### src/rtl/dma.sv
// dma: moves receiver FIFO bytes into RAM frames (with a completion flag) and
// streams RAM bytes to a transmitter, sharing the RAM bus granted by the CPU.
module dma #(
  parameter logic [7:0] RX_BASE      = 8'h00,
  parameter int         RX_LEN       = 3,
  parameter logic [7:0] RX_FLAG_ADDR = 8'h03,
  parameter logic [7:0] FLAG_VALUE   = 8'hFF,
  parameter logic [7:0] TX_BASE      = 8'h04,
  parameter int         TX_LEN       = 2
) (
  input  logic       Clk,
  input  logic       Rst_n,
  input  logic [7:0] RCVD_Data,
  input  logic       RX_Empty,
  input  logic       RX_Full,
  output logic       Data_Read,
  output logic [7:0] TX_Data,
  output logic       Valid_D,
  input  logic       Ack_out,
  input  logic       TX_RDY,
  output logic       DMA_Req,
  input  logic       DMA_Ack,
  input  logic       DMA_Tx_Start,
  output logic       DMA_Ready,
  output logic [7:0] Databus_Out,
  input  logic [7:0] Databus_In,
  output logic [7:0] RAM_Addr,
  output logic       RAM_Cs,
  output logic       RAM_Wen,
  output logic       RAM_Oen
);
  typedef enum logic [2:0] {
    IDLE, RX_REQ, RX_WRITE, RX_FLAG, TX_REQ, TX_READ, TX_SEND, TX_WAIT
  } state_t;

  state_t     r_state;
  logic [7:0] r_rx_cnt;
  logic [7:0] r_tx_cnt;
  logic [7:0] r_tx_byte;
  logic       r_tx_pending;
  logic       w_is_tx;
  logic       w_wr;
  logic       w_flag;
  logic       w_rd;
  logic       w_rx_last;
  logic       w_tx_last;
  logic       w_unused;

  assign w_unused = RX_Full;

  // Bus strobes are qualified by the live grant so nothing touches RAM without it.
  always_comb begin
    w_is_tx     = r_state inside {TX_REQ, TX_READ, TX_SEND, TX_WAIT};
    w_wr        = r_state == RX_WRITE && DMA_Ack && !RX_Empty;
    w_flag      = r_state == RX_FLAG && DMA_Ack;
    w_rd        = r_state == TX_READ && DMA_Ack;
    w_rx_last   = r_rx_cnt == 8'(RX_LEN - 1);
    w_tx_last   = r_tx_cnt == 8'(TX_LEN - 1);
    RAM_Cs      = w_wr || w_flag || w_rd;
    RAM_Wen     = w_wr || w_flag;
    RAM_Oen     = w_rd;
    RAM_Addr    = w_wr ? RX_BASE + r_rx_cnt : w_flag ? RX_FLAG_ADDR : w_rd ? TX_BASE + r_tx_cnt : 8'h00;
    Databus_Out = w_wr ? RCVD_Data : w_flag ? FLAG_VALUE : 8'h00;
    Data_Read   = w_wr;
    Valid_D     = (r_state == TX_SEND && TX_RDY) || r_state == TX_WAIT;
    TX_Data     = (r_state == TX_SEND || r_state == TX_WAIT) ? r_tx_byte : 8'h00;
    DMA_Req     = r_state inside {RX_REQ, RX_WRITE, RX_FLAG, TX_REQ, TX_READ};
    DMA_Ready   = r_state == IDLE && !r_tx_pending;
  end

  always_ff @(posedge Clk or negedge Rst_n) begin
    if (!Rst_n) begin
      r_state      <= IDLE;
      r_rx_cnt     <= 8'h00;
      r_tx_cnt     <= 8'h00;
      r_tx_byte    <= 8'h00;
      r_tx_pending <= 1'b0;
    end else begin
      if (DMA_Tx_Start && !w_is_tx)
        r_tx_pending <= 1'b1;
      case (r_state)
        IDLE:
          if (r_tx_pending || DMA_Tx_Start)
            r_state <= TX_REQ;
          else if (!RX_Empty)
            r_state <= RX_REQ;
        RX_REQ:
          if (DMA_Ack)
            r_state <= RX_WRITE;
        RX_WRITE:
          if (w_wr) begin
            r_state  <= w_rx_last ? RX_FLAG : IDLE;
            r_rx_cnt <= w_rx_last ? r_rx_cnt : r_rx_cnt + 8'd1;
          end
        RX_FLAG:
          if (w_flag) begin
            r_state  <= IDLE;
            r_rx_cnt <= 8'h00;
          end
        TX_REQ:
          if (DMA_Ack)
            r_state <= TX_READ;
        TX_READ:
          if (w_rd) begin
            r_tx_byte <= Databus_In;
            r_state   <= TX_SEND;
          end
        TX_SEND:
          if (TX_RDY)
            r_state <= TX_WAIT;
        TX_WAIT:
          if (Ack_out) begin
            r_state  <= w_tx_last ? IDLE : TX_REQ;
            r_tx_cnt <= w_tx_last ? 8'h00 : r_tx_cnt + 8'd1;
            if (w_tx_last)
              r_tx_pending <= 1'b0;
          end
        default:
          r_state <= IDLE;
      endcase
    end
  end
endmodule

### config.mk
export PLATFORM = asap7
export DESIGN_NAME = dma
export DESIGN_NICKNAME = d
export VERILOG_FILES = /design/src/rtl/dma.sv
export SDC_FILE = /design/constraint.sdc
export NUM_CORES = 1
export LEC_CHECK = 0
export ABC_CLOCK_PERIOD_IN_PS = 610
export BUFFER_PORTS_ARGS = -buffer_cell BUFx2_ASAP7_75t_R
export CORE_MARGIN = 1.2
export CORE_UTILIZATION = 55
export CORNER = BC
export DETAILED_ROUTE_END_ITERATION = 7
export PLACE_DENSITY = 0.88
export SETUP_SLACK_MARGIN = 40.0
export SYNTH_ARGS = -nofsm -noshare
export SYNTH_HDL_FRONTEND = slang
export SYNTH_SLANG_ARGS = --single-unit
### constraint.sdc
# times in ps, capacitances in fF
create_clock -name Clk -period 610 [get_ports Clk]
set_input_delay 152.5 -clock Clk [delete_from_list [all_inputs] [get_ports Clk]]
set_output_delay 152.5 -clock Clk [all_outputs]
set_load 3 [all_outputs]
Word-level counts from Yosys, hierarchy flattened
Index checks and enable logic that the tools add are counted.
Widths: inputs -> output; s select.
{"block": "word_totals", "reg_bits": 28, "latchBits": 0, "mem_bits_rw": 0, "rom_bits": 0, "in_bits": 24, "out_inout_bits": 31, "word_cells": 76, "mem_count": 0}
{"block": "classes", "add_sub_neg": 3, "multipliers": 0, "div_mod_pow": 0, "order_cmp": 0, "eq_ne": 18, "shift": 0, "muxes": 27, "n_bitwise": 0, "reduce_logical": 23}
{"operator": "$mux 8", "n": 10}
{"operator": "$mux 3", "n": 10}
{"operator": "$pmux 3 s8", "n": 1}
{"operator": "$add 8x1->8 const B", "n": 2}
{"operator": "$ne 2x2->1 const B", "n": 8}
{"operator": "$pmux 8 s2", "n": 1}
{"operator": "$eq 3x3->1 const B", "n": 4}
{"operator": "$add 3x8->8 const A", "n": 1}
{"operator": "$eq 8x1->1 const B", "n": 1}
{"operator": "$eq 8x2->1 const B", "n": 1}
{"operator": "$reduce_and 8->1", "n": 1}
{"operator": "$logic_and 1x1->1", "n": 7}
{"operator": "$eq 3x2->1 const B", "n": 2}
{"operator": "$logic_or 1x1->1", "n": 5}
{"operator": "$reduce_bool 5->1", "n": 1}
{"operator": "$mux 1", "n": 4}
{"operator": "$reduce_and 2->1", "n": 2}
{"operator": "$reduce_and 4->1", "n": 1}
{"operator": "$reduce_bool 4->1", "n": 1}
{"operator": "$eq 3x1->1 const B", "n": 1}
{"operator": "$logic_not 1->1", "n": 3}
{"operator": "$logic_not 3->1", "n": 1}
{"operator": "$ne 3x2->1 const B", "n": 1}
{"operator": "$mux 2", "n": 1}
{"operator": "$reduce_bool 2->1", "n": 1}

Longest topological paths before layout
Gate-level depths: netlist of run 1.
{"block": "depth", "ltp_word": 8, "ltp_mapped": 7, "ltp_nobuf": 5}

Worst setup path before layout of run 1
OpenSTA, ideal clock, no wires.
{"block": "synth_path", "kind": "input-to-output", "from": "input DMA_Ack", "to": "output Databus_Out[0]", "arrival_ps": 266.1, "t_required_ps": 457.5, "slack_ps": 191.4, "stages": 5, "path_buffers": 1, "cell_sequence": "INVx1 OR4x2 INVx1 BUFx3 AO21x1"}
{"block": "synth_via", "elab_chain_len": 3, "elab_cells_between_ends": 5, "cone_classes": "2 x mux; 3 x reduce/logical"}
{"item": "start, declared", "line": "22", "text": "input logic DMA_Ack,"}
{"item": "$logic_and 1x1->1 (2 in a row)", "line": "54", "text": "w_wr = r_state == RX_WRITE && DMA_Ack && !RX_Empty;"}
{"item": "via Data_Read", "line": "16", "text": "output logic Data_Read,"}
{"item": "$mux 8", "line": "63", "text": "Databus_Out = w_wr ? RCVD_Data : w_flag ? FLAG_VALUE : 8'h00;"}
{"item": "end, declared", "line": "25", "text": "output logic [7:0] Databus_Out,"}
The timed path passes the listed nets, and every way through them passes these cells.

Worst setup path after layout of run 1
{"block": "layout_path", "from": "input DMA_Ack", "to": "output RAM_Addr[1]"}
{"block": "layout_via", "elab_chain_len": 4, "elab_cells_between_ends": 7, "cone_classes": "3 x mux; 4 x reduce/logical"}
{"item": "$logic_and 1x1->1", "line": "56", "text": "w_rd = r_state == TX_READ && DMA_Ack;"}
{"item": "$mux 8 (2 in a row)", "line": "62", "text": "RAM_Addr = w_wr ? RX_BASE + r_rx_cnt : w_flag ? RX_FLAG_ADDR : w_rd ? TX_BASE + r_tx_cnt : 8'h00;"}
{"item": "$mux 8 *", "line": "62"}
{"item": "end, declared", "line": "27", "text": "output logic [7:0] RAM_Addr,"}
Mark *: on every way between the ends. The rest lies on a longest branch, timed or not.

==> impl_metrics.csv, run 1 <==
group,metric,value,unit
route,num_vias,2123,
route,antenna_left,0,
global_routing,gr-total-overflow,0,
worst_setup_path,rrSetupSlack,361,ps
timing,relSlewSlack,53.7,%
worst_setup_path,rr_endpoint,"r_tx_cnt[7]",
power_and_ir_drop,power.density,10400,nW/µm²
synth,synthAdderAreaFrac,0,%
synth,synth_async_sr_flop_share,100,%
place,place_congestion,0.549,
route,drt_wl_total,546,µm
worst_setup_path,critPathSlowestCell,"INVx1",
floorplan,die_h,9.39,µm
timing,report.final.slew_viol_count,0,
timing,worst_slew_pin_slew,148,ps
clock_network,postCtsResizedCells,0,
cells_and_area,layout_common_cells,"56 x BUFx2, 28 x DFFASRHQNx1, 28 x TIEHIx1",
hold_path,hold_start,"r_rx_cnt[2]",
floorplan,coreArea,46.7,µm²
timing,fin_worst_skew,5.48,ps
route,wl_m4,64,µm
timing,rsz0062_at_grt,"no",
cells_and_area,area_delta_synth_final,21.5,%
global_routing,grt_max_degree,29,
route,drt_iter0_markers,65,
synth,yosysSeqAreaShare,39.5,%
floorplan,initial_core_util,57.6,%
route,wl_m3,260,µm
worst_setup_path,startpoint_type,"primary input",
worst_setup_path,path_depth,6,
global_routing,grt_pass1_vias,1998,
place,dp_hpwl,415,µm
synth,synth-warning-count,1,
worst_setup_path,timing.critical_path.buf_inv,4,
synth,syn_area,26.9,µm²
timing,setup_violations,0,
timing,tns,0,ps
clock_network,insertion_delay,40,ps
worst_setup_path,arrival,316,ps
synth,yosys-top-cells-area,"DFFASRHQNx1 40%, AO21x1 7.8%, NOR2x1 7.8%",
floorplan,fp-row-count,25,
timing,finalHoldViolCount,0,
route,drt_pre_antenna_iters,3,
cells_and_area,drive_gt1_share,31.8,%
synth,synth_xor_area_share,4.78,%
synth,synth_top_cell_area_share,39.5,%
synth,avgSynthCellArea,0.134,µm²
power_and_ir_drop,ir_drop,0.00254,V
clock_network,cts_tree,"built",
hold_path,hp-class,"flop to flop",
synth,ys_ff_latch,28,
worst_setup_path,max_stage_delay,42,ps
route,drt-m2-wl,192,µm
timing,fin_crit,468,ps
worst_setup_path,reg2reg_from,"r_state[1]",
flow_run,drv_cap,0,
cells_and_area,final_common_cell,"BUFx2",
worst_setup_path,end_kind,"output port",
worst_setup_path,r2r_cells,5,
global_routing,grt.total_usage,7.65,%
floorplan,floorplan.die_area,88.1,µm²
clock_network,cts_inserted_buffers,3,
synth,synth_comb_area_leader,"simple AND/OR/NAND/NOR gates",
clock_network,htreeDepth,1,
route,viasPerCell,6.55,
synth,synth_top_area_cell,"DFFASRHQNx1",
synth,synthCells,201,
clock_network,cts.path.max_buffers,2,
global_routing,grt_pass1_wl,889,µm
place,io_buffers,53,
timing,period_share,76.8,%
outcome,status,"finished clean",
clock_network,cts_sinks,28,
cells_and_area,final_nets,299,
clock_network,cts_setup_buffers,0,
synth,synth_compound_area_share,22.4,%
hold_path,min_to,"r_rx_cnt[2]",
place,dp_cells,320,
worst_setup_path,crit_chain,"BUFx2, INVx1, OR4x2, INVx1, AO221x1, BUFx2",
route,drc,0,
worst_setup_path,worstSetupPathType,"primary input to output port",
route,wire_per_inst,1.69,µm
power_and_ir_drop,leakage,0.0179,µW
worst_setup_path,cp_top_family,"buffers and inverters",
synth,yosysUniqueCellTypes,31,
clock_network,postCtsHoldBufs,0,
cells_and_area,antenna_cells,0,
cells_and_area,instances_no_fill,324,
clock_network,path_clk_slew,37,ps
synth,yosys.area_share.simple,26.0,%
clock_network,clockRootBuffer,"BUFx2",
hold_path,min_path_cells,1,
synth,synth_top_flop_cell,"DFFASRHQNx1",
timing,max_freq,2140,MHz
floorplan,ios,55,
floorplan,die_w,9.39,µm
worst_setup_path,required,458,ps
worst_setup_path,crit_path_max_fanout,19,
-- power by group --
part	leakage [µW]	switching [µW]	internal, µW
clock	0.000179	21.8	7.80
sequential	0.00335	40.3	101
combinational	0.0144	81.9	85.6
total	0.0179	144	195
-- layer usage --
layer  up-vias  part of all wire (%)  GRT usage, %
M1         814                     -             -
M2        1114                    35          16.3
M3         157                    48          15.5
M4          38                    12          2.59
M5           0                   5.3          2.94
M6           0                     0             0
M7           -                     0             0
-- synth_stat cells, drive strengths merged (2+ instances only) --
master and count:
OA21 7, AO221 2, XNOR2 3, AND3 4, OR2 3, AO21 24
INV 21, OR3 19, DFFASRHQN 28, BUF 11, OR4 6, AND4 6
AO22 3, NAND2 7, AO32 3, OA211 4, NOR2 24, AND2 4
OAI21 12, XOR2 5
-- sequential cells by signal, indices dropped and copies added, names as in the netlist --
register / count
r_rx_cnt: 8
r_state: 3
r_tx_byte: 8
r_tx_cnt: 8
r_tx_pending: 1
-- how the worst max path moves through the flow --
stage             from              to
2_1_floorplan  DMA_Ack  Databus_Out[0]
3_3_place_gp   DMA_Ack     RAM_Addr[1]
3_5_place_dp   DMA_Ack     RAM_Addr[1]
4_1_cts        DMA_Ack     RAM_Addr[1]
5_1_grt        DMA_Ack     RAM_Addr[1]
6_report       DMA_Ack     RAM_Addr[1]
-- final cells by class --
class	instances	area, µm²
fill	258	14.0
tap	50	1.46
sequential	28	10.6
clock buffer	3	0.219
tie	28	1.22
inverter	21	0.919
timing repair buffer	53	3.86
clock inverter	1	0.0729
multi-input combinational	140	14.3
-- worst register-to-register path, stage by stage (launching register included) --
cell         delay [ps]
DFFASRHQNx1          77
OR2x6                39
OR3x2                34
OR3x2                37
OR3x1                28
XOR2x2               26
-- cell families (layout without fill, tap and decap cells) --
logic type	Yosys count	count (layout)
AND/OR/NAND/NOR	75	75
AO/OA/AOI/OAI	57	57
buffers and inverters	32	78
flip-flops	28	28
XOR/XNOR	8	8
other	1	28
-- per-stage QoR --
step           util, %  setup slack, ps  hold slack [ps]  area (µm²)  total power, µW
6_report          69.9              142             46.8        32.6              339
3_3_place_gp      69.3              147             45.2        32.3              309
3_5_place_dp      69.3              145             45.2        32.3              311
5_1_grt           69.9              138             48.9        32.6              351
2_1_floorplan        -              191             43.0        28.0              285
4_1_cts           69.9              145             46.4        32.6              339
Power figures use the tool's default switching activity.
==> run 2, diff against run 1 <==
ABC_CLOCK_PERIOD_IN_PS = 420   (was 610)
CORE_UTILIZATION = 49   (was 55)
PLACE_DENSITY = 0.83   (was 0.88)
clock period = 420 ps   (was 610 ps; I/O delays follow)
==> impl_metrics.csv, run 2 (synthesis gave the netlist of run 1 again) <==
group,metric,value,unit
worst_setup_path,crit_start,"r_state[2]",
route,wire_per_inst,1.67,µm
floorplan,die_h,9.80,µm
route,wl_m4,58,µm
route,wl_m3,264,µm
cells_and_area,largestRegisters,"r_rx_cnt x8, r_tx_byte x8, r_tx_cnt x8",
floorplan,die_w,9.80,µm
worst_setup_path,worstSetupPathType,"flop to output port",
clock_network,cts.path.max_buffers,2,
cells_and_area,area_delta_synth_final,22.8,%
hold_path,min_path_cells,1,
worst_setup_path,reg2reg_from,"r_state[1]",
clock_network,path_clk_slew,35,ps
cells_and_area,drive_gt1_share,32.6,%
clock_network,cts_tree,"built",
timing,tns,0,ps
timing,setup_ws,67.9,ps
floorplan,coreArea,51.6,µm²
cells_and_area,final_nets,301,
place,dp_cells,324,
global_routing,grt_pass1_vias,1934,
floorplan,ios,55,
worst_setup_path,required,315,ps
route,drt_pre_antenna_iters,3,
power_and_ir_drop,power.density,15200,nW/µm²
flow_run,drv_cap,0,
worst_setup_path,r2r_cells,5,
route,viasPerCell,6.63,
clock_network,htreeDepth,1,
cells_and_area,instances_no_fill,328,
place,io_buffers,53,
route,num_vias,2174,
floorplan,fp-row-count,26,
worst_setup_path,crit_path_max_fanout,19,
worst_setup_path,startpoint_type,"flop",
place,dp_hpwl,422,µm
timing,fin_worst_skew,4.21,ps
cells_and_area,fill_cells,305,
route,antenna_left,0,
worst_setup_path,rrSetupSlack,173,ps
outcome,status,"finished clean",
worst_setup_path,arrival,247,ps
timing,rsz0062_at_grt,"no",
worst_setup_path,end_kind,"output port",
hold_path,min_to,"r_rx_cnt[6]",
timing,worst_slew_pin_slew,92.6,ps
global_routing,grt_max_degree,29,
place,post-place-ws,49.8,ps
cells_and_area,final_common_cell,"BUFx2",
clock_network,postCtsHoldBufs,0,
floorplan,initial_core_util,52.1,%
worst_setup_path,rr_endpoint,"r_tx_cnt[7]",
route,drt_iter0_markers,46,
timing,finalHoldViolCount,0,
timing,max_freq,2840,MHz
route,drc,0,
clock_network,clockRootBuffer,"BUFx2",
route,drt-m2-wl,198,µm
timing,fin_crit,352,ps
timing,report.final.slew_viol_count,0,
clock_network,cts_inserted_buffers,3,
cells_and_area,layout_common_cells,"56 x BUFx2, 28 x DFFASRHQNx1, 28 x TIEHIx1",
power_and_ir_drop,leakage,0.0182,µW
power_and_ir_drop,ir_drop,0.00306,V
timing,relSlewSlack,71.1,%
hold_path,hp-class,"flop to flop",
global_routing,gr-total-overflow,0,
global_routing,grt.total_usage,6.96,%
timing,setup_violations,0,
place,place_congestion,0.537,
hold_path,hold_start,"r_rx_cnt[6]",
floorplan,floorplan.die_area,96.1,µm²
route,drt_wl_total,547,µm
clock_network,insertion_delay,39,ps
global_routing,grt_pass1_wl,905,µm
timing,period_share,83.8,%
cells_and_area,antenna_cells,0,
clock_network,cts_sinks,28,
==> run 2: cell types whose count changed in the layout (fill, tap and decap cells not counted) <==
cell	previous run	this run
BUFx8	0	1
BUFx3	0	2
INVx3	1	0
INVx1	21	20
INVx2	0	1
==> run 2: worst max-delay path, cell delays in order, from the launching register on <==
cell	delay [ps]
DFFASRHQNx1	70
NAND2x1	20
OR4x2	45
INVx2	27
AO221x1	26
BUFx2	17
==> run 2: worst max path at each step <==
stage                      to  cells after the start
4_1_cts           RAM_Addr[6]                      5
6_report          RAM_Addr[1]                      5
2_1_floorplan  Databus_Out[0]                      5
3_3_place_gp      RAM_Addr[6]                      6
3_5_place_dp      RAM_Addr[6]                      6
5_1_grt           RAM_Addr[6]                      5
==> run 2: layout make-up <==
type / instances / area, µm² / share of cell area, %
clock buffer: 4 / 0.394 / 1.19
inverter: 21 / 0.933 / 2.83
multi-input combinational: 140 / 14.3 / 43.2
sequential: 28 / 10.6 / 32.2
tap: 52 / 1.52 / 4.60
tie: 28 / 1.22 / 3.71
timing repair buffer: 55 / 4.04 / 12.2
==> run 2: power breakdown <==
part / internal (µW) / switching, µW / leakage [µW]
clock network: 20.6 / 30.1 / 0.000283
logic: 126 / 126 / 0.0145
registers: 147 / 51.5 / 0.00335
total: 294 / 208 / 0.0182
==> run 2: through the flow <==
| stage | cell area, µm² | hold slack (ps) | util (%) | total power [µW] |
|---|---|---|---|---|
| after floorplan | 28.0 | 43.0 | - | 414 |
| after global placement | 32.6 | 45.1 | 63.2 | 451 |
| after detailed placement | 32.6 | 45.3 | 63.2 | 454 |
| after CTS | 33.0 | 46.3 | 63.9 | 503 |
| after global routing | 33.0 | 47.4 | 64.0 | 520 |
| final | 33.0 | 46.4 | 64.0 | 502 |
==> run 2: layer usage <==
metal | GRT usage [%] | vias to the layer above | share of wire, %
M3 | 13.7 | 149 | 48
M6 | 0 | 0 | 0
M1 | - | 818 | -
M2 | 16.0 | 1177 | 36
M7 | 0 | - | 0
M5 | 2.12 | 0 | 4.6
M4 | 1.96 | 30 | 11
==> run 2: timing repair <==
action	CTS	global route
resized for setup	0	1
setup buffers	0	0
setup endpoints to repair	0	8
